`config.mk`:
```
export PLATFORM = ihp-sg13g2
export DESIGN_NAME = glitc_clock_sequencer_flat
export DESIGN_NICKNAME = d
export VERILOG_FILES = /design/src/rtl/glitc_clock_sequencer_if.sv /design/src/rtl/glitc_clock_sequencer.sv /design/src/flat_wrapper.sv
export SDC_FILE = /design/constraint.sdc
export NUM_CORES = 1
export LEC_CHECK = 0
export BUFFER_PORTS_ARGS = -buffer_cell sg13g2_buf_4
export CAP_MARGIN = 20
export CORE_MARGIN = 30
export CORE_UTILIZATION = 25
export CTS_BUF_LIST = sg13g2_buf_8
export CTS_CLUSTER_SIZE = 4
export DETAILED_ROUTE_END_ITERATION = 10
export PLACE_DENSITY = 0.48
export SLEW_MARGIN = 20
export SYNTH_ARGS = -nofsm -noshare
export SYNTH_HDL_FRONTEND = slang
export SYNTH_SLANG_ARGS = --single-unit
```
`constraint.sdc`:
```
create_clock -name clk_i -period 1.3 [get_ports clk_i]
set_clock_uncertainty 0.05 [all_clocks]
set_input_delay 0.13 -clock clk_i [delete_from_list [all_inputs] [get_ports clk_i]]
set_output_delay 0.13 -clock clk_i [all_outputs]
set_load 0.05 [all_outputs]
```
`src/rtl/glitc_clock_sequencer_if.sv`:
```
// Register-side and generator-side signals of the GLITC clock sequencer.
// The sequencer uses the slave modport; whoever drives requests and models the generator uses master.
interface glitc_clock_sequencer_if;
    logic        reconfig_req_i;
    logic        mult_sel_i;
    logic        mult_pwrdwn_i;
    logic        ps_req_i;
    logic [9:0]  ps_steps_i;
    logic        ps_dir_i;
    logic [2:0]  ctrl_o;
    logic [1:0]  status_i;
    logic [7:0]  phase_ctrl_o;
    logic [7:0]  phase_ctrl_i;
    logic        locked_o;
    logic        ps_busy_o;
    logic        ps_done_o;
    logic        ps_err_o;
    logic [15:0] ps_position_o;
    logic        lock_lost_o;
    logic        lock_timeout_o;

    modport slave (
        input  reconfig_req_i, mult_sel_i, mult_pwrdwn_i, ps_req_i, ps_steps_i, ps_dir_i,
        input  status_i, phase_ctrl_i,
        output ctrl_o, phase_ctrl_o, locked_o, ps_busy_o, ps_done_o, ps_err_o,
        output ps_position_o, lock_lost_o, lock_timeout_o
    );

    modport master (
        output reconfig_req_i, mult_sel_i, mult_pwrdwn_i, ps_req_i, ps_steps_i, ps_dir_i,
        output status_i, phase_ctrl_i,
        input  ctrl_o, phase_ctrl_o, locked_o, ps_busy_o, ps_done_o, ps_err_o,
        input  ps_position_o, lock_lost_o, lock_timeout_o
    );
endinterface

```
`src/rtl/glitc_clock_sequencer.sv`:
```
// Orders MMCM reset and lock acquisition, supervises lock, and runs multi-step
// PSEN/PSDONE phase moves while tracking the signed phase position.
module glitc_clock_sequencer #(
    parameter int unsigned RESET_CYCLES   = 16,
    parameter int unsigned LOCK_STABLE    = 8,
    parameter int unsigned LOCK_TIMEOUT   = 65535,
    parameter int unsigned PSDONE_TIMEOUT = 255,
    parameter logic        DEFAULT_SEL    = 1'b1
) (
    input logic                    clk_i,
    input logic                    rst_n_i,
    glitc_clock_sequencer_if.slave bus
);
    localparam int unsigned MAX_A = (RESET_CYCLES > LOCK_TIMEOUT) ? RESET_CYCLES : LOCK_TIMEOUT;
    localparam int unsigned MAX_C = (MAX_A > PSDONE_TIMEOUT) ? MAX_A : PSDONE_TIMEOUT;
    localparam int CW = $clog2(MAX_C + 1);
    localparam int SW = $clog2(LOCK_STABLE + 1);

    typedef enum logic [2:0] {
        ST_RESET_ASSERT,
        ST_WAIT_LOCK,
        ST_IDLE,
        ST_PS_ISSUE,
        ST_PS_WAIT
    } state_t;

    state_t        state_reg;
    logic [CW-1:0] cnt_reg;
    logic [SW-1:0] stable_reg;
    logic [2:0]    ctrl_reg;
    logic          psen_reg;
    logic          psincdec_reg;
    logic [9:0]    steps_reg;
    logic          locked_reg;
    logic          busy_reg;
    logic          done_reg;
    logic          err_reg;
    logic [15:0]   position_reg;
    logic          lock_lost_reg;
    logic          lock_timeout_reg;

    logic [1:0]    lock_s;
    logic          required_lock;
    logic          psdone;
    logic          unused_bits;

    generate
        for (genvar gi = 0; gi < 2; gi++) begin : g_sync
            logic meta_reg;
            logic sync_reg;
            always_ff @(posedge clk_i or negedge rst_n_i) begin
                if (!rst_n_i) begin
                    meta_reg <= 1'b0;
                    sync_reg <= 1'b0;
                end else begin
                    meta_reg <= bus.status_i[gi];
                    sync_reg <= meta_reg;
                end
            end
            assign lock_s[gi] = sync_reg;
        end
    endgenerate

    // The multiplier lock only matters while the multiplied input is selected.
    assign required_lock = lock_s[0] & (ctrl_reg[2] | lock_s[1]);
    assign psdone        = bus.phase_ctrl_i[0];
    assign unused_bits   = ^bus.phase_ctrl_i[7:1];

    always_ff @(posedge clk_i or negedge rst_n_i) begin
        if (!rst_n_i) begin
            state_reg        <= ST_RESET_ASSERT;
            cnt_reg          <= '0;
            stable_reg       <= '0;
            ctrl_reg         <= {DEFAULT_SEL, 1'b0, 1'b1};
            psen_reg         <= 1'b0;
            psincdec_reg     <= 1'b0;
            steps_reg        <= '0;
            locked_reg       <= 1'b0;
            busy_reg         <= 1'b0;
            done_reg         <= 1'b0;
            err_reg          <= 1'b0;
            position_reg     <= '0;
            lock_lost_reg    <= 1'b0;
            lock_timeout_reg <= 1'b0;
        end else begin
            done_reg <= 1'b0;
            err_reg  <= 1'b0;
            case (state_reg)
                ST_RESET_ASSERT: begin
                    if (cnt_reg == CW'(RESET_CYCLES - 1)) begin
                        state_reg   <= ST_WAIT_LOCK;
                        ctrl_reg[0] <= 1'b0;
                        cnt_reg     <= '0;
                        stable_reg  <= '0;
                    end else begin
                        cnt_reg <= cnt_reg + 1'b1;
                    end
                end
                ST_WAIT_LOCK: begin
                    if (required_lock && stable_reg == SW'(LOCK_STABLE - 1)) begin
                        state_reg    <= ST_IDLE;
                        locked_reg   <= 1'b1;
                        position_reg <= '0;
                    end else if (cnt_reg == CW'(LOCK_TIMEOUT - 1)) begin
                        lock_timeout_reg <= 1'b1;
                        state_reg        <= ST_RESET_ASSERT;
                        ctrl_reg[0]      <= 1'b1;
                        cnt_reg          <= '0;
                    end else begin
                        cnt_reg    <= cnt_reg + 1'b1;
                        stable_reg <= required_lock ? stable_reg + 1'b1 : '0;
                    end
                end
                ST_IDLE: begin
                    if (bus.reconfig_req_i) begin
                        // Never power the multiplier down while it is the selected input.
                        ctrl_reg         <= {bus.mult_sel_i, bus.mult_pwrdwn_i & bus.mult_sel_i, 1'b1};
                        lock_lost_reg    <= 1'b0;
                        lock_timeout_reg <= 1'b0;
                        locked_reg       <= 1'b0;
                        state_reg        <= ST_RESET_ASSERT;
                        cnt_reg          <= '0;
                    end else if (!required_lock) begin
                        lock_lost_reg <= 1'b1;
                        locked_reg    <= 1'b0;
                        ctrl_reg[0]   <= 1'b1;
                        state_reg     <= ST_RESET_ASSERT;
                        cnt_reg       <= '0;
                    end else if (bus.ps_req_i) begin
                        if (bus.ps_steps_i == '0) begin
                            done_reg <= 1'b1;
                        end else begin
                            steps_reg    <= bus.ps_steps_i;
                            psincdec_reg <= bus.ps_dir_i;
                            psen_reg     <= 1'b1;
                            busy_reg     <= 1'b1;
                            state_reg    <= ST_PS_ISSUE;
                        end
                    end
                end
                ST_PS_ISSUE, ST_PS_WAIT: begin
                    if (!required_lock) begin
                        lock_lost_reg <= 1'b1;
                        err_reg       <= 1'b1;
                        busy_reg      <= 1'b0;
                        psen_reg      <= 1'b0;
                        locked_reg    <= 1'b0;
                        ctrl_reg[0]   <= 1'b1;
                        state_reg     <= ST_RESET_ASSERT;
                        cnt_reg       <= '0;
                    end else if (state_reg == ST_PS_ISSUE) begin
                        // The PSEN cycle counts toward the PSDONE timeout.
                        psen_reg  <= 1'b0;
                        cnt_reg   <= CW'(1);
                        state_reg <= ST_PS_WAIT;
                    end else if (psdone) begin
                        position_reg <= psincdec_reg ? position_reg + 16'd1 : position_reg - 16'd1;
                        steps_reg    <= steps_reg - 10'd1;
                        if (steps_reg == 10'd1) begin
                            done_reg  <= 1'b1;
                            busy_reg  <= 1'b0;
                            state_reg <= ST_IDLE;
                        end else begin
                            psen_reg  <= 1'b1;
                            state_reg <= ST_PS_ISSUE;
                        end
                    end else if (cnt_reg == CW'(PSDONE_TIMEOUT - 1)) begin
                        err_reg     <= 1'b1;
                        busy_reg    <= 1'b0;
                        locked_reg  <= 1'b0;
                        ctrl_reg[0] <= 1'b1;
                        state_reg   <= ST_RESET_ASSERT;
                        cnt_reg     <= '0;
                    end else begin
                        cnt_reg <= cnt_reg + 1'b1;
                    end
                end
                default: begin
                    state_reg   <= ST_RESET_ASSERT;
                    ctrl_reg[0] <= 1'b1;
                    cnt_reg     <= '0;
                end
            endcase
        end
    end

    assign bus.ctrl_o         = ctrl_reg;
    assign bus.phase_ctrl_o   = {6'b0, psincdec_reg, psen_reg};
    assign bus.locked_o       = locked_reg;
    assign bus.ps_busy_o      = busy_reg;
    assign bus.ps_done_o      = done_reg;
    assign bus.ps_err_o       = err_reg;
    assign bus.ps_position_o  = position_reg;
    assign bus.lock_lost_o    = lock_lost_reg;
    assign bus.lock_timeout_o = lock_timeout_reg;
endmodule

```
`src/flat_wrapper.sv`:
```
// flat-port wrapper written by rule: the top's interface ports become plain ports
module glitc_clock_sequencer_flat 
#(
    parameter int unsigned RESET_CYCLES   = 16,
    parameter int unsigned LOCK_STABLE    = 8,
    parameter int unsigned LOCK_TIMEOUT   = 65535,
    parameter int unsigned PSDONE_TIMEOUT = 255,
    parameter logic        DEFAULT_SEL    = 1'b1
)
  (clk_i, rst_n_i, bus_reconfig_req_i, bus_mult_sel_i, bus_mult_pwrdwn_i, bus_ps_req_i, bus_ps_steps_i, bus_ps_dir_i, bus_status_i, bus_phase_ctrl_i, bus_ctrl_o, bus_phase_ctrl_o, bus_locked_o, bus_ps_busy_o, bus_ps_done_o, bus_ps_err_o, bus_ps_position_o, bus_lock_lost_o, bus_lock_timeout_o);
  glitc_clock_sequencer_if bus_i ();
  input logic clk_i;
  input logic rst_n_i;
  input wire logic [$bits(bus_i.reconfig_req_i)-1:0] bus_reconfig_req_i;
  input wire logic [$bits(bus_i.mult_sel_i)-1:0] bus_mult_sel_i;
  input wire logic [$bits(bus_i.mult_pwrdwn_i)-1:0] bus_mult_pwrdwn_i;
  input wire logic [$bits(bus_i.ps_req_i)-1:0] bus_ps_req_i;
  input wire logic [$bits(bus_i.ps_steps_i)-1:0] bus_ps_steps_i;
  input wire logic [$bits(bus_i.ps_dir_i)-1:0] bus_ps_dir_i;
  input wire logic [$bits(bus_i.status_i)-1:0] bus_status_i;
  input wire logic [$bits(bus_i.phase_ctrl_i)-1:0] bus_phase_ctrl_i;
  output wire logic [$bits(bus_i.ctrl_o)-1:0] bus_ctrl_o;
  output wire logic [$bits(bus_i.phase_ctrl_o)-1:0] bus_phase_ctrl_o;
  output wire logic [$bits(bus_i.locked_o)-1:0] bus_locked_o;
  output wire logic [$bits(bus_i.ps_busy_o)-1:0] bus_ps_busy_o;
  output wire logic [$bits(bus_i.ps_done_o)-1:0] bus_ps_done_o;
  output wire logic [$bits(bus_i.ps_err_o)-1:0] bus_ps_err_o;
  output wire logic [$bits(bus_i.ps_position_o)-1:0] bus_ps_position_o;
  output wire logic [$bits(bus_i.lock_lost_o)-1:0] bus_lock_lost_o;
  output wire logic [$bits(bus_i.lock_timeout_o)-1:0] bus_lock_timeout_o;
  assign bus_i.reconfig_req_i = bus_reconfig_req_i;
  assign bus_i.mult_sel_i = bus_mult_sel_i;
  assign bus_i.mult_pwrdwn_i = bus_mult_pwrdwn_i;
  assign bus_i.ps_req_i = bus_ps_req_i;
  assign bus_i.ps_steps_i = bus_ps_steps_i;
  assign bus_i.ps_dir_i = bus_ps_dir_i;
  assign bus_i.status_i = bus_status_i;
  assign bus_i.phase_ctrl_i = bus_phase_ctrl_i;
  assign bus_ctrl_o = bus_i.ctrl_o;
  assign bus_phase_ctrl_o = bus_i.phase_ctrl_o;
  assign bus_locked_o = bus_i.locked_o;
  assign bus_ps_busy_o = bus_i.ps_busy_o;
  assign bus_ps_done_o = bus_i.ps_done_o;
  assign bus_ps_err_o = bus_i.ps_err_o;
  assign bus_ps_position_o = bus_i.ps_position_o;
  assign bus_lock_lost_o = bus_i.lock_lost_o;
  assign bus_lock_timeout_o = bus_i.lock_timeout_o;
  glitc_clock_sequencer #(.RESET_CYCLES(RESET_CYCLES), .LOCK_STABLE(LOCK_STABLE), .LOCK_TIMEOUT(LOCK_TIMEOUT), .PSDONE_TIMEOUT(PSDONE_TIMEOUT), .DEFAULT_SEL(DEFAULT_SEL)) u_core (.clk_i(clk_i), .rst_n_i(rst_n_i), .bus(bus_i));
endmodule
```
==> metrics, run 1 <==
status finished, violations left; failing checks max-fanout violations, negative setup slack; global-route wire length before repair between 20000 and 25000 um; CTS Buffer Depth 2; CP Capture Type flop; cell area after synthesis approximately 7000 um^2; slew margin rel. 88.68%; Peak VDD IR between 4 and 5 mV; CP Launch Type flop; Bufs and invs on worst path 2; pwr/cell area ~580 nW/um^2; clk root buf buf_8; Yosys warnings 1; RSZ-0062 raised after global routing yes; initial antenna violation count 0; CTS Buf Count 17; setup violators final 15; CP max stage cell and4_2; ant diodes 0; layout cell share with drive strength beyond 1 around a quarter; fin. max-slew vios 0; First DRT Iteration DRCs ~140; worst hold path class input port to flop; clock sink total 64; n_taps 0; CTS tree done; Worst-path clk slew ~30 ps; GRT overflow 0; num rows 43; Initial Util roughly 25%; Core ar. 26760 um^2; Worst setup startpoint u_core.cnt_reg[7]; largest net degree at the start of global routing 17; WL per Instance around 25 um; buffers added on ports 46; Nets 656; Final Critical Period between 1000 and 1500 ps; H-tree depth 4; final core occ roughly 35%; synthesized area per cell between 10 and 15 um^2; Final TNS setup -343.7 ps; Die H 225.0 um; total global-route track usage between 4 and 5%; via count around 3.7k; FMAX 0.7419 GHz; DRC errors left 0; Reg-to-Reg Start u_core.cnt_reg[7]; reg-to-reg slack, setup -50 ps; max-fanout violation count 1; Final WS setup -47.87 ps; final WL 15960 um; crit path max fanout 4; area growth from synthesis to layout 36.11%; IO Pins 60; total of max-cap violations 0; post-route clock period utilization 103.7%; DP HPWL about 12000 um; Hold Fails Final Rpt 0; worst hold slack just under 30 ps; DIE AREA roughly 50000 um^2; vias per cell a little under 6; Worst Tran Pin Value roughly 280 ps; CP max stage delay 190 ps; Pleak roughly 1200 nW; WP data required between 1000 and 1500 ps; number of global-route vias before repair 3797; Seq cells post-synth 64; most numerous cell on the critical path buf_2; crit path cell chain and4_2 > nand4_1 > buf_2 > o21ai_1 > buf_2 > nand2_1 > nor4_2 > mux2_1; Routed Antenna Nets 0; Yosys cell types 33; Die Width 225.0 um; RD Place Congestion approximately 0.50; Syn Inst Count ~460; sequential share of the synthesized area between 40% and 50%; Worst Setup Path Type flop to flop; HP Start bus_mult_pwrdwn_i; iteration count of the initial detailed-routing pass 4; CP top delay family simple AND/OR/NAND/NOR gates; Worst-Skew Late Latency about 230 ps; WP data arrival approximately 1400 ps
[cell families (layout without fill, tap and decap cells)]
kind of cell | count (synthesis) | count (layout) | synth area share (%)
AO/OA/AOI/OAI | 102 | 102 | 14.61
XOR/XNOR | 14 | 14 | 2.987
buffers and inverters | 64 | 244 | 7.574
flip-flops | 64 | 64 | 46.08
multiplexers | 5 | 5 | 1.333
other | 1 | 6 | 0.1067
AND/OR/NAND/NOR | 206 | 206 | 27.31
[cell usage in the layout (no fill, tap or decap), types with 19 or more instances in the layout]
| cell | instances |
|---|---|
| buf_8 | 33 |
| o21ai_1 | 64 |
| buf_2 | 19 |
| nand3_1 | 30 |
| dfrbpq_1 | 54 |
| buf_1 | 101 |
| nor2_2 | 22 |
| nand2_1 | 38 |
| buf_4 | 50 |
| inv_1 | 37 |
| nor2_1 | 20 |
[path summary, 6_finish.rpt]
kind	endpoint	depth (start not counted)
worst max-delay path	u_core.bus.ctrl_o[0]	8
worst min-delay path	u_core.bus.ctrl_o[1]	3
worst max register to register	u_core.bus.ctrl_o[0]	8
worst min register to register	u_core.g_sync[1].sync_reg	0
max in group asynchronous	u_core.cnt_reg[5]	3
min in group asynchronous	u_core.bus.ps_err_o	1
[worst reg2reg max path, delay by kind of cell, from the launching register on]
kind / cells / stage delay [ps]
buffers and inverters: 2 / 220
multiplexers: 1 / 190
AND/OR/NAND/NOR: 4 / 470
AO/OA/AOI/OAI: 1 / 120
flip-flops: 1 / 180
[final cells by class]
class | instances | area, um^2
clock buffers | 17 | 401.0
clock inverters | 14 | 76.20
inverters | 23 | 125.2
fillers | 1746 | 17500
tie cells | 6 | 43.55
flip-flops and latches | 64 | 3153
repair buffers | 190 | 2103
multi-input cells | 327 | 3358
[Yosys cell counts, drive strengths merged]
| master | n | area (um^2) |
|---|---|---|
| dfrbpq | 64 | 3135 |
| o21ai | 64 | 580.6 |
| nor2 | 42 | 308.4 |
| buf | 41 | 390.1 |
| nand2 | 40 | 290.3 |
| nand3 | 30 | 272.2 |
| inv | 23 | 125.2 |
| a21oi | 16 | 150.6 |
| nand2b | 15 | 136.1 |
| a22oi | 12 | 130.2 |
| and2 | 12 | 108.9 |
| nor3 | 12 | 108.9 |
| xor2 | 12 | 174.2 |
| nand4 | 11 | 119.8 |
| nor4 | 11 | 119.8 |
| nand3b | 8 | 101.6 |
| nor2b | 8 | 72.58 |
| a21o | 7 | 88.91 |
| and4 | 6 | 88.91 |
| and3 | 5 | 63.50 |
| mux2 | 5 | 90.72 |
| a221oi | 3 | 43.55 |
| or2 | 3 | 27.22 |
| or3 | 2 | 25.40 |
| xnor2 | 2 | 29.03 |
| or4 | 1 | 14.52 |
| tielo | 1 | 7.258 |
[power breakdown]
part | switching, mW | internal [mW]
Clock | 0.628 | 0.983
Sequential | 0.0770 | 2.90
Combinational | 0.421 | 0.363
[routing by layer]
layer	GRT usage (%)	share of wire [%]	routed length, um
Metal4	0	2.1	340
Metal2	10.57	55	8852
Metal3	6.579	42	6771
Metal5	0	0	0
[per-stage QoR]
stage	cell area [um^2]	instances	worst slack, ps	power (mW)
2_1_floorplan	6866	461	-177.6	3.376
3_3_place_gp	8181	589	-72.19	3.669
4_1_cts	8891	632	-57.22	5.377
6_report	9261	641	-47.87	5.371
5_1_grt	9261	641	-125.6	5.592
3_5_place_dp	8181	589	-130.7	3.682
[what timing repair did]
item | 4_1_cts | 5_1_grt
endpoints found under the hold margin | 3 | 0
resized for setup | 20 | 46
pin swaps | 23 | 41
hold buffers | 3 | 0
setup endpoints to repair | 32 | 51
setup buffers | 10 | 11
(Power assumes the default switching activity.)
==> run 2: changes to the inputs <==
--- a/config.mk
+++ b/config.mk
@@ -12,7 +12,9 @@
 export CTS_BUF_LIST = sg13g2_buf_8
 export CTS_CLUSTER_SIZE = 4
 export DETAILED_ROUTE_END_ITERATION = 10
-export PLACE_DENSITY = 0.48
+export GPL_TIMING_DRIVEN = 0
+export PLACE_DENSITY = 0.49
+export REMOVE_ABC_BUFFERS = 1
 export SLEW_MARGIN = 20
 export SYNTH_ARGS = -nofsm -noshare
 export SYNTH_HDL_FRONTEND = slang
==> metrics, run 2 (synthesized netlist as in run 1, its figures left out) <==
status finished, violations left; First DRT Iteration DRCs about 180; total power around 5.2 mW; DRT Metal2 WL approximately 8900 um; vias per cell between 6 and 7; filler cell count in the final layout roughly 1.8k; pwr/cell area between 500 and 600 nW/um^2; ant diodes 0; iteration count of the initial detailed-routing pass 4; crit path cell chain and4_2 > nand4_1 > buf_2 > o21ai_1 > buf_2 > nand2_2 > nor4_2 > mux2_1; sequential share of power between 50% and 60%; CP Capture Type flop; CP max stage delay approximately 190 ps; WP data required between 1000 and 1500 ps; CTS Buf Count 17; CTS tree done; Final WS setup -132.1 ps; Hold Fails Final Rpt 0; post-route clock period utilization 110.2%; DP HPWL 11720 um; WP data arrival roughly 1500 ps; commonest non-fill, non-tap cell in the layout buf_1; Routed Antenna Nets 0; final WL roughly 16000 um; sw frac 20.09%; CP max stage cell and4_2; number of global-route vias before repair between 3k and 4k; total of max-cap violations 0; DRC errors left 0; Worst-Skew Late Latency 230 ps; H-tree depth 4; Metal3 Routed Length between 6000 and 7000 um; initial antenna violation count 0; failing checks max-fanout violations, negative setup slack; RD Place Congestion about 0.50; clk root buf buf_8; Die Width roughly 220 um; Worst-path clk slew around 30 ps; most numerous cell on the critical path buf_2; GRT overflow 0; P_int 4.177 mW; commonest non-fill, non-tap cells in the layout 65 x buf_1, 64 x o21ai_1, 51 x buf_4, 46 x dfrbpq_1, 33 x nand2_1; post-place setup slack -601.0 ps; Psw around 1.1 mW; n_taps 0; area growth from synthesis to layout 31.60%; crit path max fanout 3; IO Pins 60; CTS Buffer Depth 2; via count between 3k and 4k; layout cell share with drive strength beyond 1 between 20% and 30%; Gate power share ~14%; worst hold path class input port to flop; slew margin rel. between 80% and 90%; global-route wire length before repair 24860 um; RSZ-0062 raised after global routing yes; num rows 43; CP Launch Type flop; max-fanout violation count 1; Final Critical Period around 1400 ps; Worst Setup Path Type flop to flop; fin. max-slew vios 0; clock sink total between 60 and 70; Nets slightly above 600; setup violators final 34; Worst Tran Pin Value 271.0 ps; Die H 225.0 um; Clock power frac between 20 and 30%; Pleak between 1000 and 1500 nW; largest net degree at the start of global routing 17; total global-route track usage 4.240%; DIE AREA between 50000 and 60000 um^2; FMAX ~0.7 GHz; Metal4 routed WL 399 um; Initial Util between 20% and 30%; buffers added on ports 46; Peak VDD IR around 9.4 mV; Core ar. between 20000 and 30000 um^2; WL per Instance 27.57 um
-- run 2: final timing paths --
kind | start | endpoint | slack (ps) | cells past startpoint
max | u_core.cnt_reg[6] | u_core.bus.ctrl_o[0] | -130 | 8
min | bus_mult_pwrdwn_i | u_core.bus.ctrl_o[1] | 30 | 3
max reg2reg | u_core.cnt_reg[6] | u_core.bus.ctrl_o[0] | -130 | 8
min reg2reg | u_core.g_sync[0].meta_reg | u_core.g_sync[0].sync_reg | 140 | 0
max in group asynchronous | rst_n_i | u_core.bus.lock_timeout_o | 450 | 4
min in group asynchronous | rst_n_i | u_core.bus.ps_position_o[6] | 420 | 3
-- run 2: stage by stage --
step	cell area, um^2	setup TNS, ps	util (%)	hold WS (ps)	std cells
floorplan	6450	-15660	-	112.2	420
global placement	7118	-45970	26.60	137.0	466
detailed placement	7365	-20170	27.52	134.2	500
CTS	8508	-906.8	31.79	7.462	566
global route	8954	-5291	33.46	0.6489	587
finish	8954	-2233	33.46	25.14	587
-- run 2: power by group through the flow --
stage	registers [mW]	clock network, mW	logic [mW]
2_1_floorplan	3.06	0	0.293
3_3_place_gp	3.03	0	0.534
3_5_place_dp	3.03	0	0.559
4_1_cts	3.01	1.54	0.657
5_1_grt	3.02	1.63	0.793
6_report	3.00	1.51	0.720
-- run 2: per-layer routing --
layer | global-route usage, % | up-vias | share of wire (%)
Metal4 | 0.03399 | 0 | 2.5
Metal5 | 0 | - | 0
Metal3 | 6.787 | 65 | 43
Metal2 | 10.53 | 1671 | 55
Metal1 | - | 1878 | -
-- run 2: layout make-up --
class | count | area [um^2] | area share, %
tie cells | 6 | 43.55 | 0.4863
flip-flops and latches | 64 | 3168 | 35.38
repair buffers | 150 | 1818 | 20.30
inverters | 23 | 125.2 | 1.398
clock buffers | 17 | 401.0 | 4.478
multi-input cells | 327 | 3398 | 37.95
-- run 2: worst max-delay path: cells and delay by family, from the launching register on --
kind | cells | cell delay [ps]
and+or+nand+nor | 4 | 490
buffers and inverters | 2 | 260
AOI/OAI and AO/OA | 1 | 140
muxes | 1 | 180
DFF | 1 | 180
-- run 2: what timing repair did --
action                                 in CTS  in global routing
endpoints found under the hold margin       3                  0
setup buffers                              47                 23
hold buffers                                3                  0
setup endpoints to repair                  56                 50
resized for setup                          82                 47
pin swaps                                  37                 46
==> run 3: changes to the inputs <==
--- a/config.mk
+++ b/config.mk
@@ -7,13 +7,15 @@
 export LEC_CHECK = 0
 export BUFFER_PORTS_ARGS = -buffer_cell sg13g2_buf_4
 export CAP_MARGIN = 20
+export CELL_PAD_IN_SITES_DETAIL_PLACEMENT = 1
+export CELL_PAD_IN_SITES_GLOBAL_PLACEMENT = 1
 export CORE_MARGIN = 30
 export CORE_UTILIZATION = 25
 export CTS_BUF_LIST = sg13g2_buf_8
 export CTS_CLUSTER_SIZE = 4
 export DETAILED_ROUTE_END_ITERATION = 10
 export GPL_TIMING_DRIVEN = 0
-export PLACE_DENSITY = 0.49
+export PLACE_DENSITY = 0.58
 export REMOVE_ABC_BUFFERS = 1
 export SLEW_MARGIN = 20
 export SYNTH_ARGS = -nofsm -noshare
==> metrics, run 3 (synthesized netlist as in run 1, its figures left out) <==
Routed Antenna Nets 0; Final Critical Period 1424 ps; failing checks max-fanout violations, negative setup slack; slew margin rel. ~90%; num rows between 40 and 50; pwr/cell area 573.5 nW/um^2; HP Start bus_mult_pwrdwn_i; Reg-to-Reg Start u_core.cnt_reg[6]; RD Place Congestion ~0.50; crit path max fanout 6; placed insts between 400 and 500; FMAX about 0.7 GHz; Die H around 220 um; Die Width 225.0 um; DP HPWL between 10000 and 15000 um; H-tree depth 4; Metal3 Routed Length around 7700 um; max-fanout violation count 1; Initial Util 25.43%; total power around 5.3 mW; post-route clock period utilization 109.5%; n_taps 0; Peak VDD IR 8.961 mV; number of global-route vias before repair between 3k and 4k; Nets between 600 and 700; clk root buf buf_8; IO Pins 60; Reg-to-Reg End u_core.cnt_reg[2]; post-place setup slack -555.4 ps; WP data arrival about 1500 ps; CP Launch Type flop; number of cells on the worst hold path 3; clock sink total between 60 and 70; Min-Delay Endpoint u_core.bus.ctrl_o[1]; RSZ-0062 raised after global routing yes; Cell Area, Placed ~7400 um^2; layout cell share with drive strength beyond 1 ~30%; status finished, violations left; Hold Fails Final Rpt 0; vias per cell ~6.2; GRT overflow 0; final WL 18020 um; WL per Instance about 30 um; Worst-Skew Late Latency about 230 ps; iteration count of the initial detailed-routing pass 4; CTS tree done; WP data required 1360 ps; via count approximately 3.8k; reg-to-reg slack, setup -120 ps; ant diodes 0; Pleak ~1100 nW; First DRT Iteration DRCs 217; Final WS setup -123.6 ps; R2R cell count 8; Worst Tran Pin Value around 260 ps; fin. max-slew vios 0; area growth from synthesis to layout 34.69%; setup violators final 41; Core ar. about 27000 um^2; worst hold slack about 34 ps; Worst setup startpoint u_core.cnt_reg[6]; largest net degree at the start of global routing 17; CTS Buffer Depth 2; CP Capture Type flop; buffers added on ports 46; CTS Buf Count 17; non-filler instance count after layout a little over 600; initial antenna violation count 0; total global-route track usage 4.539%; Worst-path clk slew 30 ps; total of max-cap violations 0; commonest non-fill, non-tap cells in the layout 79 x buf_1, 64 x o21ai_1, 52 x buf_4, 48 x dfrbpq_1, 34 x buf_8; Finished Cell Area 9165 um^2; DRC errors left 0; commonest non-fill, non-tap cell in the layout buf_1; filler cell count in the final layout 1925; DRT Metal2 WL slightly below 10000 um; Worst Setup Path Type flop to flop; Metal4 routed WL around 420 um; worst hold path class input port to flop; DIE AREA approximately 51000 um^2; global-route wire length before repair about 26000 um
-- run 3: repair_timing --
item                       4_1_cts  5_1_grt
pin swaps                       43       54
setup endpoints to repair       56       52
setup buffers                   60       32
cloned                           0        0
hold endpoints to repair         3        0
resized for setup               86       52
hold buffers                     3        0
-- run 3: how the worst max path moves through the flow --
stage | to | slack [ps] | cells past startpoint
after floorplan | u_core.bus.ps_position_o[14] | -460 | 6
after global placement | u_core.bus.ps_position_o[14] | -1150 | 6
after detailed placement | u_core.steps_reg[4] | -560 | 8
after CTS | u_core.bus.ctrl_o[0] | -140 | 7
after global routing | u_core.cnt_reg[2] | -200 | 8
final | u_core.cnt_reg[2] | -120 | 8
-- run 3: routing by layer --
metal / track usage (%) / vias up / part of all wire (%)
Metal5: 0 / - / 0.12
Metal4: 0 / 2 / 2.4
Metal3: 7.418 / 63 / 43
Metal2: 11.11 / 1800 / 55
Metal1: - / 1920 / -
-- run 3: cell type report --
cell class | instances | area, um^2 | area share [%]
Multi-Input combinational cell | 327 | 3400 | 37.10
Sequential cell | 64 | 3164 | 34.53
Timing Repair Buffer | 170 | 2023 | 22.07
Clock buffer | 17 | 401.0 | 4.375
Inverter | 23 | 132.5 | 1.445
Tie cell | 6 | 43.55 | 0.4752
-- run 3: where the power goes --
group	switching, mW	internal [mW]	total [mW]
sequential	0.102	2.91	3.01
clock	0.559	0.948	1.51
combinational	0.408	0.330	0.737
total	1.07	4.19	5.26
-- run 3: critical path, cell delays in order (launching register included) --
cell and delay (ps):
dfrbpq_2 190, and4_2 190, nand4_1 190, o21ai_1 180, buf_2 140, nand4_1 120, a21oi_2 100, buf_8 100
nor2_1 40
-- run 3: stage by stage --
stage	utilization [%]	setup TNS [ps]
3_5_place_dp	27.49	-20840
5_1_grt	34.25	-6989
4_1_cts	32.21	-1384
3_3_place_gp	26.60	-46130
2_1_floorplan	-	-15660
6_report	34.25	-2592
